### src/rtl/vend_pkg.sv
// Shared vending-machine definitions: coin/change codes, upstream FSM state
// constants, the dispenser state enum and change-code decode helpers.
package vend_pkg;

  // Change codes sent from the vending FSM to the dispenser
  localparam logic [2:0] CHANGE_NONE = 3'b000;
  localparam logic [2:0] NICKEL      = 3'b001;
  localparam logic [2:0] DIME        = 3'b010;
  localparam logic [2:0] NICKEL_DIME = 3'b011;
  localparam logic [2:0] DIME_DIME   = 3'b100;

  // Coin-acceptor codes seen by the upstream FSM
  localparam logic [1:0] COIN_NONE   = 2'b00;
  localparam logic [1:0] COIN_NICKEL = 2'b01;
  localparam logic [1:0] COIN_DIME   = 2'b10;
  localparam logic [1:0] QUARTER     = 2'b11;

  // Upstream FSM states: credit accumulated so far, in cents
  localparam logic [2:0] VM_S0  = 3'd0;
  localparam logic [2:0] VM_S5  = 3'd1;
  localparam logic [2:0] VM_S10 = 3'd2;
  localparam logic [2:0] VM_S15 = 3'd3;
  localparam logic [2:0] VM_S20 = 3'd4;

  typedef enum logic [2:0] {
    DISP_IDLE         = 3'd0,
    DISP_RELEASE      = 3'd1,
    DISP_DIME_PULSE   = 3'd2,
    DISP_DIME_WAIT    = 3'd3,
    DISP_NICKEL_PULSE = 3'd4,
    DISP_NICKEL_WAIT  = 3'd5,
    DISP_FAULT        = 3'd6
  } disp_state_e;

  typedef struct packed {
    logic [1:0] dimes;
    logic [1:0] nickels;
  } coin_count_t;

  function automatic logic change_illegal(input logic [2:0] code);
    return code > DIME_DIME;
  endfunction

  function automatic coin_count_t decode_change(input logic [2:0] code);
    coin_count_t r;
    r = '0;
    case (code)
      NICKEL:      r.nickels = 2'd1;
      DIME:        r.dimes   = 2'd1;
      NICKEL_DIME: begin r.dimes = 2'd1; r.nickels = 2'd1; end
      DIME_DIME:   r.dimes   = 2'd2;
      default:     r = '0;
    endcase
    return r;
  endfunction

  // Dimes go out before nickels; nothing left means the transaction is done
  function automatic disp_state_e coin_state(input logic [1:0] dimes,
                                             input logic [1:0] nickels);
    if (dimes != 2'd0)   return DISP_DIME_PULSE;
    if (nickels != 2'd0) return DISP_NICKEL_PULSE;
    return DISP_IDLE;
  endfunction

endpackage

### src/rtl/drop_sync.sv
// Chute sensor conditioner: 2-flop synchronizer, then a registered one-clock
// pulse on each rising edge of the synchronized level.
module drop_sync (
  input  logic clk_i,
  input  logic rst_i,
  input  logic din_i,
  output logic pulse_o
);

  logic [1:0] sync_q;
  logic       prev_q;
  logic       pulse_q;

  always_ff @(posedge clk_i or posedge rst_i) begin
    if (rst_i) begin
      sync_q  <= 2'b00;
      prev_q  <= 1'b0;
      pulse_q <= 1'b0;
    end else begin
      sync_q  <= {sync_q[0], din_i};
      prev_q  <= sync_q[1];
      pulse_q <= sync_q[1] & ~prev_q;
    end
  end

  assign pulse_o = pulse_q;

endmodule

### src/rtl/coin_change_dispenser.sv
// Product/change dispenser: captures a vend request, pulses the product, dime
// and nickel solenoids in turn, and waits for each coin's drop sensor.
import vend_pkg::*;

module coin_change_dispenser #(
  parameter int PULSE_CYCLES   = 4,
  parameter int TIMEOUT_CYCLES = 64
) (
  input  logic       clock,
  input  logic       reset,
  input  logic       vend,
  input  logic [2:0] change,
  input  logic       nickel_drop,
  input  logic       dime_drop,
  input  logic       fault_clear,
  output logic       product_release,
  output logic       dime_eject,
  output logic       nickel_eject,
  output logic       busy,
  output logic       fault,
  output logic [2:0] state_dbg
);

  localparam int MAX_CYCLES = (PULSE_CYCLES > TIMEOUT_CYCLES) ? PULSE_CYCLES : TIMEOUT_CYCLES;
  localparam int CW = $clog2(MAX_CYCLES + 1);
  localparam logic [CW-1:0] PULSE_LOAD   = CW'(PULSE_CYCLES - 1);
  localparam logic [CW-1:0] TIMEOUT_LOAD = CW'(TIMEOUT_CYCLES - 1);

  disp_state_e   state_q, state_d;
  logic [CW-1:0] cnt_q, cnt_d;
  logic [1:0]    dimes_q, dimes_d;
  logic [1:0]    nickels_q, nickels_d;
  logic          release_q, dime_q, nickel_q, busy_q, fault_q;
  logic          dime_edge, nickel_edge;
  coin_count_t   req_count;

  drop_sync u_dime_sync (
    .clk_i   (clock),
    .rst_i   (reset),
    .din_i   (dime_drop),
    .pulse_o (dime_edge)
  );

  drop_sync u_nickel_sync (
    .clk_i   (clock),
    .rst_i   (reset),
    .din_i   (nickel_drop),
    .pulse_o (nickel_edge)
  );

  assign req_count = decode_change(change);

  always_ff @(posedge clock or posedge reset) begin
    if (reset) begin
      state_q   <= DISP_IDLE;
      cnt_q     <= '0;
      dimes_q   <= 2'd0;
      nickels_q <= 2'd0;
    end else begin
      state_q   <= state_d;
      cnt_q     <= cnt_d;
      dimes_q   <= dimes_d;
      nickels_q <= nickels_d;
    end
  end

  // A request is vend or any nonzero change code, and is looked at only in IDLE;
  // the counter is reloaded on every state change and counts down otherwise.
  always_comb begin
    state_d   = state_q;
    dimes_d   = dimes_q;
    nickels_d = nickels_q;
    cnt_d     = (cnt_q != '0) ? cnt_q - CW'(1) : '0;
    case (state_q)
      DISP_IDLE: begin
        if (vend || (change != CHANGE_NONE)) begin
          if (change_illegal(change)) begin
            dimes_d   = 2'd0;
            nickels_d = 2'd0;
            state_d   = DISP_FAULT;
          end else begin
            dimes_d   = req_count.dimes;
            nickels_d = req_count.nickels;
            state_d   = vend ? DISP_RELEASE : coin_state(req_count.dimes, req_count.nickels);
          end
        end
      end
      DISP_RELEASE: begin
        if (cnt_q == '0) state_d = coin_state(dimes_q, nickels_q);
      end
      DISP_DIME_PULSE: begin
        if (cnt_q == '0) state_d = DISP_DIME_WAIT;
      end
      DISP_DIME_WAIT: begin
        // A drop landing on the expiry cycle still counts as a drop
        if (dime_edge) begin
          dimes_d = dimes_q - 2'd1;
          state_d = coin_state(dimes_d, nickels_q);
        end else if (cnt_q == '0) begin
          state_d = DISP_FAULT;
        end
      end
      DISP_NICKEL_PULSE: begin
        if (cnt_q == '0) state_d = DISP_NICKEL_WAIT;
      end
      DISP_NICKEL_WAIT: begin
        if (nickel_edge) begin
          nickels_d = nickels_q - 2'd1;
          state_d   = (nickels_d != 2'd0) ? DISP_NICKEL_PULSE : DISP_IDLE;
        end else if (cnt_q == '0) begin
          state_d = DISP_FAULT;
        end
      end
      DISP_FAULT: begin
        dimes_d   = 2'd0;
        nickels_d = 2'd0;
        if (fault_clear) state_d = DISP_IDLE;
      end
      default: state_d = DISP_IDLE;
    endcase
    if (state_d != state_q) begin
      case (state_d)
        DISP_RELEASE, DISP_DIME_PULSE, DISP_NICKEL_PULSE: cnt_d = PULSE_LOAD;
        DISP_DIME_WAIT, DISP_NICKEL_WAIT:                 cnt_d = TIMEOUT_LOAD;
        default:                                          cnt_d = '0;
      endcase
    end
  end

  // Actuators are decoded from the state register one clock later, so every
  // output comes straight from a flop.
  always_ff @(posedge clock or posedge reset) begin
    if (reset) begin
      release_q <= 1'b0;
      dime_q    <= 1'b0;
      nickel_q  <= 1'b0;
      busy_q    <= 1'b0;
      fault_q   <= 1'b0;
    end else begin
      release_q <= (state_q == DISP_RELEASE);
      dime_q    <= (state_q == DISP_DIME_PULSE);
      nickel_q  <= (state_q == DISP_NICKEL_PULSE);
      busy_q    <= (state_q != DISP_IDLE);
      fault_q   <= (state_q == DISP_FAULT);
    end
  end

  assign product_release = release_q;
  assign dime_eject      = dime_q;
  assign nickel_eject    = nickel_q;
  assign busy            = busy_q;
  assign fault           = fault_q;
  assign state_dbg       = state_q;

endmodule

### config.mk
export PLATFORM = asap7
export DESIGN_NAME = coin_change_dispenser
export DESIGN_NICKNAME = d
export VERILOG_FILES = /design/src/rtl/vend_pkg.sv /design/src/rtl/drop_sync.sv /design/src/rtl/coin_change_dispenser.sv
export SDC_FILE = /design/constraint.sdc
export NUM_CORES = 1
export LEC_CHECK = 0
export BUFFER_PORTS_ARGS = -buffer_cell BUFx2_ASAP7_75t_R
export CORE_MARGIN = 3
export CORE_UTILIZATION = 55
export CORNER = BC
export DETAILED_ROUTE_END_ITERATION = 7
export GPL_TIMING_DRIVEN = 0
export PLACE_DENSITY = 0.76
export SETUP_SLACK_MARGIN = 50.0
export SYNTH_ARGS = -nofsm -noshare
export SYNTH_HDL_FRONTEND = slang
export SYNTH_SLANG_ARGS = --single-unit
### constraint.sdc
# times in ps, capacitances in fF
create_clock -name clock -period 260 [get_ports clock]
set_input_delay 52 -clock clock [delete_from_list [all_inputs] [get_ports clock]]
set_output_delay 52 -clock clock [all_outputs]
set_load 0.5 [all_outputs]
After elaboration in Yosys (flattened, before gate mapping)
Index checks and enable logic that the tools add are counted.
Word-level totals
  flip-flop bits (word level): 27
  input bits: 9
  logic and storage cells: 121
Operators by class
  add/sub/neg operators: 3
  magnitude comparators: 1
  eq/ne operators: 19
  multiplexer cells: 59
  bitwise operators: 4
  reduce and logical (&&, ||, !) cells: 20
Operator list (count)
  two-way mux 3 bit: 23
  two-way mux 1 bit: 23
  one-hot mux 3 bit (7 select lines): 1
  equality test 3 x 2 -> 1 bit (second input constant): 6
  equality test 3 bit (second input constant): 6
  two-way mux 7 bit: 2
  two-way mux 2 bit: 6
  one-hot mux 2 bit (3 select lines): 2
  one-hot mux 6 bit (2 select lines): 1
  nonzero test 2 bit: 6
  nonzero test 3 bit: 4
  equality test 3 x 1 -> 1 bit (second input constant): 3
  zero test 7 bit: 1
  nonzero test 7 bit: 1
  subtractor 7 x 1 -> 7 bit (second input constant): 1
  AND reduction 3 bit: 2
  OR reduction 2 bit: 3
  inequality test 2 x 1 -> 1 bit (second input constant): 2
  one-hot mux 2 bit (2 select lines): 1
  subtractor 2 x 1 -> 2 bit (second input constant): 2
  greater-than comparator 3 bit (second input constant): 1
  zero test 3 bit: 1
  inequality test 3 bit: 1
  OR reduction 3 bit: 1
  other kinds (4): 6

Logic depth before layout (Yosys ltp)
Gate-level depths: netlist (run 1).
  word-level depth: 22
  depth in mapped cells: 10
  mapped depth without buffers: 7

Hierarchy
Synthesis (run 1) repeated with hierarchy kept, for this count alone.
Unflattened totals
  cell total of the unflattened synthesis: 169
  area, all modules: 23.824 µm²
Modules (own cells, without submodules)
  coin_change_dispenser: instances 1, cells each 149, area an instance 19.975 µm²
  drop_sync: instances 2, cells each 10, area an instance 1.925 µm²

Worst setup path after synthesis (run 1)
No wires, ideal clock.
  path type: flip-flop to flip-flop
  start: register state_q[0] (netlist: state_dbg[0])
  end: register cnt_q[6]
  library setup time: 14.8 ps
  arrival time: 217.0 ps
  data required time: 245.2 ps
  slack: 28.3 ps
  cell stages (with the launch flop): 11
  path buffers: 3
  clock period less this slack: 231.7 ps
  cell sequence: DFFASRHQNx1 -> BUFx12f -> INVx8 -> AND3x2 -> BUFx6f -> AO32x1 -> AO221x1 -> BUFx6f -> AO221x2 -> NOR2x2 -> OA211x2
On the way
  elaborated cells on any way between the ends: 18
  those cells by class: eq/ne (7); mux (10); reduce/logical (1)
RTL lines
  start, declared: RTL line coin_change_dispenser.sv:29  | disp_state_e state_q, state_d;
  start signal, assigned: RTL line coin_change_dispenser.sv:60  | state_q <= state_d;
  equality test 3 bit, or another cell as far along: RTL line coin_change_dispenser.sv:74  | case (state_q)
  one-hot mux 3 bit (7 select lines) (*): RTL line coin_change_dispenser.sv:74
  named net state_d[1]: RTL line coin_change_dispenser.sv:29
  inequality test 3 bit (*): RTL line coin_change_dispenser.sv:121  | if (state_d != state_q) begin
  two-way mux 7 bit (*): RTL line coin_change_dispenser.sv:121
  named net cnt_d[6]: RTL line coin_change_dispenser.sv:30  | logic [CW-1:0] cnt_q, cnt_d;
  end signal, assigned: RTL line coin_change_dispenser.sv:61  | cnt_q <= cnt_d;
  end, declared: RTL line coin_change_dispenser.sv:30
Mark *: on every way through the listed nets, which the timed path passes. The rest lies on a longest branch.
A chain may end at the register's enable or synchronous reset.

Worst setup path in the final report (run 1)
Same ends and word-level chain as after synthesis.

==> results of run 1 <==
layout make-up:
type | instances | area, um^2 | share of cell area, %
clock buffer | 4 | 0.4520 | 1.626
timing repair buffer | 30 | 2.391 | 8.600
inverter | 26 | 1.327 | 4.772
multi-input combinational | 90 | 9.929 | 35.71
buffer | 7 | 1.006 | 3.618
sequential | 27 | 10.24 | 36.81
tap | 44 | 1.283 | 4.615
tie | 27 | 1.181 | 4.248
layer usage:
layer | vias up | part of all wire [%] | routed length (um) | GRT usage [%]
M7 | - | 0 | 0 | 0
M6 | 0 | 0 | 0 | 0
M5 | 0 | 2.8 | 12 | 1.037
M1 | 610 | - | - | -
M4 | 10 | 11 | 46 | 1.281
M2 | 855 | 36 | 154 | 7.466
M3 | 88 | 50 | 210 | 6.881
repair_timing:
action                     4_1_cts  5_1_grt
gates resized for setup          4        1
pin swaps                        8        3
setup endpoints to repair        9        8
setup buffers                   13        0
gates cloned                     1        0
kinds of logic (layout without fill, tap and decap cells):
group / count (synthesis) / count (layout)
and+or+nand+nor: 48 / 48
AOI/OAI and AO/OA: 38 / 38
buffers and inverters: 33 / 67
DFF: 27 / 27
xor gates and xnor gates: 4 / 4
other: 1 / 27
sequential cells by signal (all words and copies together) (netlist names):
signal / flops
state_dbg: 3
fault: 1
u_nickel_sync.prev_q: 1
u_dime_sync.prev_q: 1
nickel_eject: 1
busy: 1
u_nickel_sync.sync_q: 2
u_dime_sync.pulse_o: 1
nickels_q: 2
cnt_q: 7
dimes_q: 2
dime_eject: 1
u_dime_sync.sync_q: 2
u_nickel_sync.pulse_o: 1
product_release: 1
worst paths after layout:
| path | startpoint | cells after the start | slack, ps | end |
|---|---|---|---|---|
| setup / recovery | state_dbg[0]$_DFF_PP0_ | 10 | 19 | cnt_q[6]$_DFF_PP0_ |
| hold / removal | dime_drop | 1 | 10 | u_dime_sync.sync_q[0]$_DFF_PP0_ |
| setup reg to reg | state_dbg[0]$_DFF_PP0_ | 10 | 19 | cnt_q[6]$_DFF_PP0_ |
| hold reg to reg | u_dime_sync.sync_q[0]$_DFF_PP0_ | 1 | 32 | u_dime_sync.sync_q[1]$_DFF_PP0_ |
| max in group asynchronous | reset | 2 | 181 | state_dbg[2]$_DFF_PP0_ |
| min in group asynchronous | reset | 2 | 49 | u_nickel_sync.sync_q[0]$_DFF_PP0_ |
cells in the final DEF, fill, tap and decap left out, drive strengths merged:
| cell | count |
|---|---|
| XOR2 | 1 |
| OA33 | 1 |
| AO31 | 1 |
| OA21 | 8 |
| INV | 26 |
| AOI22 | 1 |
| NAND2 | 5 |
| AND2 | 6 |
| OR5 | 1 |
| OAI21 | 3 |
| XNOR2 | 3 |
| DFFASRHQN | 27 |
| AO32 | 1 |
| AO221 | 3 |
| OA22 | 1 |
| TIEHI | 27 |
| AOI21 | 3 |
| AO21 | 10 |
| OAI22 | 1 |
| AND4 | 1 |
| OR3 | 7 |
| AO33 | 1 |
| AND3 | 12 |
| OA211 | 4 |
| OR4 | 3 |
| NOR2 | 9 |
| AND5 | 3 |
| BUF | 41 |
| OR2 | 1 |
power by group through the flow:
stage / Sequential [mW] / Clock (mW) / Combinational, mW
4_1_cts: 0.224 / 0.0907 / 0.592
5_1_grt: 0.227 / 0.0942 / 0.617
3_3_place_gp: 0.231 / 0 / 0.525
2_1_floorplan: 0.228 / 0 / 0.468
3_5_place_dp: 0.231 / 0 / 0.534
6_report: 0.225 / 0.0881 / 0.593
==> results by group, run 1 <==
Outcome
  • Run status: completed

STA
  • Count of final setup violators: 0
  • Final critical delay including setup and external delays: 240.6 ps
  • Max Transition Viols Final: 0
  • TNS Setup: 0 ps
  • Clock Skew: a little under 4 ps
  • Final hold slack: 9.568 ps
  • Setup repair after global routing missed its margin: yes
  • Normalized max-slew margin: roughly half
  • Slew of the pin with the lowest slew margin: 164.2 ps
  • Final hold violations: 0
  • Maximum achievable frequency: approximately 4.2 GHz
  • Part of the cycle the worst path needs: 92.54%
  • Post-route setup slack: 19.38 ps

Global route
  • Via count of the first global-routing pass: approximately 1500
  • Maximum number of pins on one net before global-route repair: 28
  • First-pass GRT wire length: 701 um
  • GRT Total Usage: 3.440%
  • Overflow after GRT: 0

Clock tree
  • Buffers from clock root to sink, at most: 2
  • H-tree lvl count: 1
  • CTS tree: built
  • Insertion delay of the later-clocked pin in the worst-skew pair: about 38 ps
  • Num CTS Buffers: 3
  • Number of buffers inserted by hold repair at cts: 0
  • Clock root buffer master: BUFx2
  • Worst-path clk slew: 33 ps
  • CTS sink cnt: 27

Synth
  • Compound-gate portion of the synthesized area: 19.79%
  • List of most frequent post-synthesis cells: 27 x DFFASRHQNx1, 22 x INVx1, 10 x AND3x1
  • Synthesized cell area: around 22 um^2
  • Share of the synthesized area in the top cell type: between 40% and 50%
  • Primary FF master, synth: DFFASRHQNx1
  • Async set-reset flop share out of synthesis: between 90% and 100%
  • Post-synthesis share of cell area spent on xor and xnor gates: ~2.9%
  • Cells after synthesis: 151
  • Register bit total from synthesis: 27
  • Dominant cell by count in the synthesized netlist: DFFASRHQNx1
  • Largest area contributor in the netlist: DFFASRHQNx1
  • Synth top area cells: DFFASRHQNx1 46%, INVx1 4.3%, AND3x1 3.9%
  • Count of different cell masters after synthesis: 40
  • Largest family of logic cells by synthesized area: simple AND/OR/NAND/NOR gates
  • Sequential fraction of the synthesis area: 45.85%
  • Fraction of the mapped netlist area in simple logic gates: 20.77%
  • Adder and majority gate portion of the synthesized area: 0%
  • Total number of yosys warnings: 1
  • Avg Inst Size Synth: between 0.1 and 0.15 um^2

Place
  • Count of input and output buffers: 16
  • Total cell area at the placement stage: 25.89 um^2
  • Number of instances in the placed design: between 200 and 250
  • DP Worst Slack: approximately 18 ps
  • Final HPWL DP: 307.9 um
  • Final weighted congestion in routability-driven placement: 0.4992

Floorplan
  • Effective utilization at floorplan: 59.48%
  • Total Die Area: between 150 and 200 um^2
  • Number of placed I/O pins: 17
  • Placeable core region: ~38 um^2
  • Number of standard-cell rows in the floorplan: 22
  • Vertical die dimension: ~12 um
  • Width of the die: ~12 um

Drt
  • 1st-pass router iterations: 4
  • Avg Vias per Cell: around 6.1
  • Count of unresolved DRC violations after routing: 0
  • Vias: 1563
  • Routed Antenna Nets: 0
  • Wire per inst: around 1.7 um
  • Final WL: 424 um
  • Detailed router's first-iteration violation count: 50

Pwr
  • Comb pwr share: around two thirds
  • Overall power after layout: 0.9056 mW
  • Worst-case vdd ir drop: approximately 0.012 V
  • Power per unit of standard cell area: between 30000 and 40000 nW/um^2
  • Internal cell power: 0.5547 mW
  • Switching part of the total: 38.75%
  • Register share of total power: 24.8%
  • Clk network pwr share: under 10%
  • Net switching component of the power: 0.3509 mW
  • Leakage: between 10 and 15 nW

Run
  • Max-cap viol count: 0

Final layout
  • Final cell count without fillers: between 200 and 300
  • Fillers: 194
  • Final Core Density: 74.09%
  • Total Nets Final: 221
  • Share of cells above drive strength 1: 38.86%
  • Final antenna diode count: 0
  • Post-route cell area: between 20 and 30 um^2
  • Area delta synth->final: 24.56%

Critical path
  • Slowest stage cell, crit path: DFFASRHQNx1
  • CP arrival: 268 ps
  • Critical path startpoint category: register
  • Cell family contributing the most delay on the critical path: compound AO/OA/AOI/OAI gates
  • Most used cell along the critical path: BUFx6f
  • CP Capture Type: register
  • Worst path required time: between 200 and 300 ps
  • Highest fanout seen on the critical path: 10
  • Buffer and inverter count on the worst path: 4
  • Cells traversed along the worst timing path: BUFx12 > INVx8 > AND3x2 > BUFx6f > AO32x1 > AO221x1 > BUFx6f > AO221x2 > NOR2x2 > OA211x2
  • Setup CP Type: reg -> reg
  • Largest stage delay, worst path: 46 ps

Min path
  • Path class of the lowest-slack min-delay path: in -> reg
No activity file was read; power rests on OpenSTA's default activity.
==> run 2: changes to the inputs <==
==> constraint.sdc (replaced) <==
# times in ps, capacitances in fF
create_clock -name clock -period 260 [get_ports clock]
set_input_delay 26 -clock clock [delete_from_list [all_inputs] [get_ports clock]]
set_output_delay 26 -clock clock [all_outputs]
set_load 0.5 [all_outputs]
==> run 2 against run 1 <==
Sequential share of layout area is 0.38 points lower. Highest routed layer unchanged. Critical path type unchanged. Cell area up 1.0%. Sequential cell count unchanged. Non-clock buffer count up 4.
==> results by group, run 2 (synthesis gave the netlist of run 1 again) <==
Global route
  • First-pass GRT wire length: 704 um (was 701 um)
  • Overflow after GRT: 0 (unchanged)
  • Maximum number of pins on one net before global-route repair: 28 (unchanged)
  • Via count of the first global-routing pass: 1528 (was 1523)
  • GRT Total Usage: 3.458% (was 3.440%)

STA
  • Clock Skew: 3.793 ps (was 3.865 ps)
  • TNS Setup: 0 ps (unchanged)
  • Setup repair after global routing missed its margin: yes (unchanged)
  • Max Transition Viols Final: 0 (unchanged)
  • Part of the cycle the worst path needs: 92.98% (was 92.54%)
  • Post-route setup slack: 18.24 ps (was 19.38 ps)
  • Final hold violations: 0 (unchanged)
  • Count of final setup violators: 0 (unchanged)
  • Slew of the pin with the lowest slew margin: 164.7 ps (was 164.2 ps)
  • Normalized max-slew margin: 48.53% (was 48.68%)
  • Final critical delay including setup and external delays: 241.8 ps (was 240.6 ps)
  • Maximum achievable frequency: 4.136 GHz (was 4.156 GHz)

Pwr
  • Worst-case vdd ir drop: 0.01176 V (was 0.01173 V)
  • Overall power after layout: 0.9095 mW (was 0.9056 mW)
  • Leakage: 14.76 nW (was 14.59 nW)
  • Power per unit of standard cell area: 32370 nW/um^2 (was 32570 nW/um^2)

Critical path
  • Cell family contributing the most delay on the critical path: compound AO/OA/AOI/OAI gates (unchanged)
  • Critical path startpoint category: register (unchanged)
  • Register-to-Register Path Depth: 10 (unchanged)
  • Reg2Reg Setup Slack: 18 ps (was 19 ps)
  • Slowest stage cell, crit path: DFFASRHQNx1 (unchanged)
  • Worst path required time: 288 ps (about the same)
  • Highest fanout seen on the critical path: 10 (unchanged)
  • Terminus of the critical flop-to-flop path: cnt_q[6]$_DFF_PP0_ (unchanged)
  • Launching point of the worst reg2reg path: state_dbg[0]$_DFF_PP0_ (unchanged)
  • Cells traversed along the worst timing path: BUFx12 > INVx8 > AND3x2 > BUFx6f > AO32x1 > AO221x1 > BUFx6f > AO221x2 > NOR2x2 > OA211x2 (unchanged)
  • Setup CP Type: reg -> reg (unchanged)
  • Logic depth of the worst setup path including buffers: 10 (unchanged)
  • Most used cell along the critical path: BUFx6f (unchanged)
  • CP Capture Point: cnt_q[6]$_DFF_PP0_ (unchanged)
  • CP arrival: 270 ps (was 268 ps)
  • Worst setup path startpoint: state_dbg[0]$_DFF_PP0_ (unchanged)
  • Buffer and inverter count on the worst path: 4 (unchanged)
  • Largest stage delay, worst path: 47 ps (was 46 ps)
  • CP Capture Type: register (unchanged)

Place
  • Count of input and output buffers: 16 (unchanged)
  • Final HPWL DP: 307.9 um (unchanged)
  • Number of instances in the placed design: 237 (unchanged)
  • Final weighted congestion in routability-driven placement: 0.4992 (unchanged)
  • DP Worst Slack: 18.02 ps (unchanged)

Floorplan
  • Total Die Area: 153.0 um^2 (unchanged)
  • Effective utilization at floorplan: 59.48% (unchanged)
  • Placeable core region: 37.53 um^2 (unchanged)
  • Vertical die dimension: 12.37 um (unchanged)
  • Number of placed I/O pins: 17 (unchanged)
  • Number of standard-cell rows in the floorplan: 22 (unchanged)
  • Width of the die: 12.37 um (unchanged)

Outcome
  • Run status: completed (unchanged)

Clock tree
  • Worst-path clk slew: 33 ps (about the same)
  • Num CTS Buffers: 3 (unchanged)
  • Clock root buffer master: BUFx2 (unchanged)
  • H-tree lvl count: 1 (unchanged)
  • Insertion delay of the later-clocked pin in the worst-skew pair: 38 ps (about the same)
  • CTS tree: built (unchanged)
  • CTS sink cnt: 27 (unchanged)
  • Buffers from clock root to sink, at most: 2 (unchanged)

Final layout
  • Total Nets Final: 225 (was 221)
  • Number of flip-flops under the largest register name: 7 (unchanged)
  • Final cell count without fillers: 259 (was 255)
  • Most used cells in the layout excluding fill and tap cells: 27 x DFFASRHQNx1, 27 x TIEHIx1, 24 x BUFx2, 21 x INVx1, 14 x BUFx3 (was 27 x DFFASRHQNx1, 27 x TIEHIx1, 21 x INVx1, 20 x BUFx2, 14 x BUFx3)
  • Share of cells above drive strength 1: 40.00% (was 38.86%)
  • Final antenna diode count: 0 (unchanged)
  • Register with the most flip-flops: cnt_q (unchanged)
  • Area delta synth->final: 25.87% (was 24.56%)

Drt
  • Wire per inst: 1.676 um (was 1.663 um)
  • Vias: 1635 (was 1563)
  • Final WL: 434 um (was 424 um)
  • Detailed router's first-iteration violation count: 30 (was 50)
  • Avg Vias per Cell: 6.313 (was 6.129)
  • Count of unresolved DRC violations after routing: 0 (unchanged)
  • 1st-pass router iterations: 2 (was 4)
  • Routed Antenna Nets: 0 (unchanged)

Min path
  • Path class of the lowest-slack min-delay path: in -> reg (unchanged)

Run
  • Max-cap viol count: 0 (unchanged)
-- run 2: changes by cell type in the layout (fill, tap and decap cells not counted), sizes merged --
cell and change:
BUF +4
-- run 2: through the flow --
stage | cell area (um^2) | hold WS [ps] | utilization, %
final | 28.10 | 7.376 | 74.86
after global routing | 28.10 | 4.946 | 74.86
after CTS | 28.08 | 6.191 | 74.83
after detailed placement | 25.89 | 27.22 | 69.00
after global placement | 25.89 | 27.25 | 69.00
after floorplan | 23.44 | 16.03 | -
-- run 2: power by group --
part	internal (mW)	switching, mW	total [mW]	leakage [nW]
clock network	0.0421	0.0464	0.0885	0.359
registers	0.191	0.0340	0.225	3.01
logic	0.323	0.273	0.596	11.4
-- run 2: final cells by class --
| cell class | count | area [um^2] |
|---|---|---|
| sequential | 27 | 10.24 |
| multi-input combinational | 90 | 9.929 |
| fill | 192 | 9.433 |
| timing repair buffer | 34 | 2.683 |
| inverter | 26 | 1.327 |
| tap | 44 | 1.283 |
| tie | 27 | 1.181 |
| buffer | 7 | 1.006 |
| clock buffer | 4 | 0.4520 |
-- run 2: worst min-delay path: stages --
cell   delay (ps)
BUFx2          10
BUFx2          12
BUFx2          12
-- run 2: routing by layer --
layer  GRT usage [%]  vias to the layer above  wire length (um)
M6                 0                        0                 0
M5             1.037                        0                12
M7                 0                        -                 0
M3             6.961                       95               218
M4             1.281                       14                44
M1                 -                      618                 -
M2             7.466                      908               158
-- run 2: worst min-delay path by stage --
| stage | from | to | slack [ps] | depth (start not counted) |
|---|---|---|---|---|
| global placement | dime_drop | u_dime_sync.sync_q[0]$_DFF_PP0_ | 27 | 1 |
| detailed placement | dime_drop | u_dime_sync.sync_q[0]$_DFF_PP0_ | 27 | 1 |
| floorplan | dime_drop | u_dime_sync.sync_q[0]$_DFF_PP0_ | 16 | 0 |
| CTS | dime_drop | u_dime_sync.sync_q[0]$_DFF_PP0_ | 6 | 3 |
| finish | nickel_drop | u_nickel_sync.sync_q[0]$_DFF_PP0_ | 7 | 3 |
| global route | nickel_drop | u_nickel_sync.sync_q[0]$_DFF_PP0_ | 5 | 3 |
-- run 2: what timing repair did --
action | in CTS | in global routing
cloned | 1 | 0
hold endpoints to repair | 2 | 0
endpoints found under the setup margin | 9 | 8
gates resized for setup | 4 | 1
setup buffers | 13 | 0
pin swaps | 8 | 3
hold buffers | 4 | 0
==> run 3: changes to the inputs <==
clock period = 280 ps   (was 260 ps; I/O delays follow)
==> run 3 against run 2 <==
Global-route usage fell by 0.10 points. Via count fell by 2.2%. Largest cell class unchanged. Count of clock-buffer cells in the layout did not move.
==> results by group, run 3 (synthesis gave the netlist of run 1 again) <==
Outcome
  • Run status: completed (unchanged)

Min path
  • Worst hold path stage count: 3 (unchanged)
  • Path class of the lowest-slack min-delay path: in -> reg (unchanged)

Drt
  • Routed Antenna Nets: 0 (unchanged)
  • 1st-pass router iterations: 2 (unchanged)
  • Final WL: 423 um (was 434 um)
  • M4 wire len: 41 um (was 44 um)
  • Wire per inst: 1.665 um (was 1.676 um)
  • Detailed-routed wire length on M3: 204 um (was 218 um)
  • Total routed wire length on the M2 layer: 157 um (was 158 um)
  • Detailed router's first-iteration violation count: 23 (was 30)
  • Vias: 1599 (was 1635)
  • Avg Vias per Cell: 6.295 (was 6.313)
  • Count of unresolved DRC violations after routing: 0 (unchanged)

STA
  • Final hold violations: 0 (unchanged)
  • Slew of the pin with the lowest slew margin: 160.5 ps (was 164.7 ps)
  • TNS Setup: 0 ps (unchanged)
  • Count of final setup violators: 0 (unchanged)
  • Part of the cycle the worst path needs: 85.26% (was 92.98%)
  • Final hold slack: 10.07 ps (was 7.376 ps)
  • Maximum achievable frequency: 4.189 GHz (was 4.136 GHz)
  • Max Transition Viols Final: 0 (unchanged)
  • Normalized max-slew margin: 49.83% (was 48.53%)
  • Final critical delay including setup and external delays: 238.7 ps (was 241.8 ps)
  • Clock Skew: 2.943 ps (was 3.793 ps)
  • Setup repair after global routing missed its margin: yes (unchanged)

Final layout
  • Share of cells above drive strength 1: 37.62% (was 40.00%)
  • Register with the most flip-flops: cnt_q (unchanged)
  • Final antenna diode count: 0 (unchanged)
  • Most used cells in the layout excluding fill and tap cells: 27 x DFFASRHQNx1, 27 x TIEHIx1, 25 x BUFx2, 22 x INVx1, 10 x AND3x1 (was 27 x DFFASRHQNx1, 27 x TIEHIx1, 24 x BUFx2, 21 x INVx1, 14 x BUFx3)
  • Total Nets Final: 220 (was 225)
  • Area delta synth->final: 23.12% (was 25.87%)
  • Final cell count without fillers: 254 (was 259)
  • Number of flip-flops under the largest register name: 7 (unchanged)

Global route
  • First-pass GRT wire length: 671 um (was 704 um)
  • Via count of the first global-routing pass: 1409 (was 1528)
  • Overflow after GRT: 0 (unchanged)
  • Maximum number of pins on one net before global-route repair: 28 (unchanged)
  • GRT Total Usage: 3.358% (was 3.458%)

Pwr
  • Worst-case vdd ir drop: 0.01014 V (was 0.01176 V)
  • Leakage: 14.21 nW (was 14.76 nW)
  • Power per unit of standard cell area: 29220 nW/um^2 (was 32370 nW/um^2)

Critical path
  • Highest fanout seen on the critical path: 10 (unchanged)
  • Worst path required time: 308 ps (was 288 ps)
  • Register-to-Register Path Depth: 10 (unchanged)
  • Critical path startpoint category: register (unchanged)
  • CP Capture Type: register (unchanged)
  • CP arrival: 267 ps (was 270 ps)
  • Setup CP Type: reg -> reg (unchanged)

Clock tree
  • Num CTS Buffers: 3 (unchanged)
  • H-tree lvl count: 1 (unchanged)
  • CTS sink cnt: 27 (unchanged)
  • CTS tree: built (unchanged)
  • Insertion delay of the later-clocked pin in the worst-skew pair: 37 ps (was 38 ps)
  • Worst-path clk slew: 32 ps (was 33 ps)
  • Clock root buffer master: BUFx2 (unchanged)
  • Buffers from clock root to sink, at most: 2 (unchanged)

Run
  • Max-cap viol count: 0 (unchanged)

Floorplan
  • Vertical die dimension: 12.37 um (unchanged)
  • Total Die Area: 153.0 um^2 (unchanged)
  • Effective utilization at floorplan: 59.48% (unchanged)
  • Number of standard-cell rows in the floorplan: 22 (unchanged)
  • Width of the die: 12.37 um (unchanged)
  • Placeable core region: 37.53 um^2 (unchanged)
  • Number of placed I/O pins: 17 (unchanged)

Place
  • Number of instances in the placed design: 237 (unchanged)
  • Final HPWL DP: 316.8 um (was 307.9 um)
  • Count of input and output buffers: 16 (unchanged)
  • Final weighted congestion in routability-driven placement: 0.4933 (was 0.4992)
[run 3: cell count changes in the layout (fill, tap and decap cells not counted)]
cell / previous run / this run
INVx2: 2 / 1
AND3x1: 9 / 10
INVx1: 21 / 22
AND3x4: 2 / 1
BUFx3: 14 / 7
BUFx2: 24 / 25
BUFx6f: 4 / 6
BUFx12: 2 / 1
[run 3: timing repair]
item / 4_1_cts / 5_1_grt
setup buffers: 9 / 0
hold buffers: 4 / 0
pin swaps: 8 / 3
resized for setup: 3 / 1
endpoints found under the hold margin: 2 / 0
endpoints found under the setup margin: 7 / 7
[run 3: report_power, final]
group / internal (mW) / switching (mW)
Clock: 0.0193 / 0.0419
Sequential: 0.177 / 0.0348
Combinational: 0.288 / 0.242
[run 3: area by class of cell]
class / count / area (um^2)
buffer: 7 / 1.035
clock buffer: 4 / 0.2916
fill: 190 / 10.05
inverter: 26 / 1.312
multi-input combinational: 90 / 9.812
sequential: 27 / 10.24
tap: 44 / 1.283
tie: 27 / 1.181
timing repair buffer: 29 / 2.333
[run 3: through the flow]
| step | area (um^2) | power, mW | utilization (%) | worst slack [ps] |
|---|---|---|---|---|
| detailed placement | 25.88 | 0.7098 | 68.96 | 37.05 |
| global route | 27.48 | 0.8295 | 73.23 | 36.48 |
| finish | 27.48 | 0.8031 | 73.23 | 41.28 |
| floorplan | 23.43 | 0.6453 | - | 49.50 |
| CTS | 27.45 | 0.8032 | 73.15 | 41.61 |
| global placement | 25.88 | 0.7002 | 68.96 | 39.35 |
[run 3: worst paths after layout]
| kind | from | endpoint | slack [ps] |
|---|---|---|---|
| setup / recovery | state_dbg[0]$_DFF_PP0_ | cnt_q[6]$_DFF_PP0_ | 41 |
| hold / removal | dime_drop | u_dime_sync.sync_q[0]$_DFF_PP0_ | 10 |
| setup reg to reg | state_dbg[0]$_DFF_PP0_ | cnt_q[6]$_DFF_PP0_ | 41 |
| hold reg to reg | u_nickel_sync.sync_q[0]$_DFF_PP0_ | u_nickel_sync.sync_q[1]$_DFF_PP0_ | 33 |
| max in group asynchronous | reset | state_dbg[0]$_DFF_PP0_ | 226 |
| min in group asynchronous | reset | cnt_q[5]$_DFF_PP0_ | 26 |
[run 3: critical path, stage by stage, from the launching register on]
cell	delay (ps)
DFFASRHQNx1	47
BUFx12	22
INVx8	6
AND3x2	15
BUFx6f	13
AO32x1	22
AO221x1	24
BUFx6f	14
AO221x2	27
NOR2x2	14
OA211x2	21
[run 3: routing by layer]
metal	global-route usage, %	share of wire [%]	vias up
M4	1.255	9.7	12
M3	6.305	48	88
M7	0	0	-
M5	1.543	4.5	0
M2	7.304	37	891
M1	-	-	608
M6	0	0	0
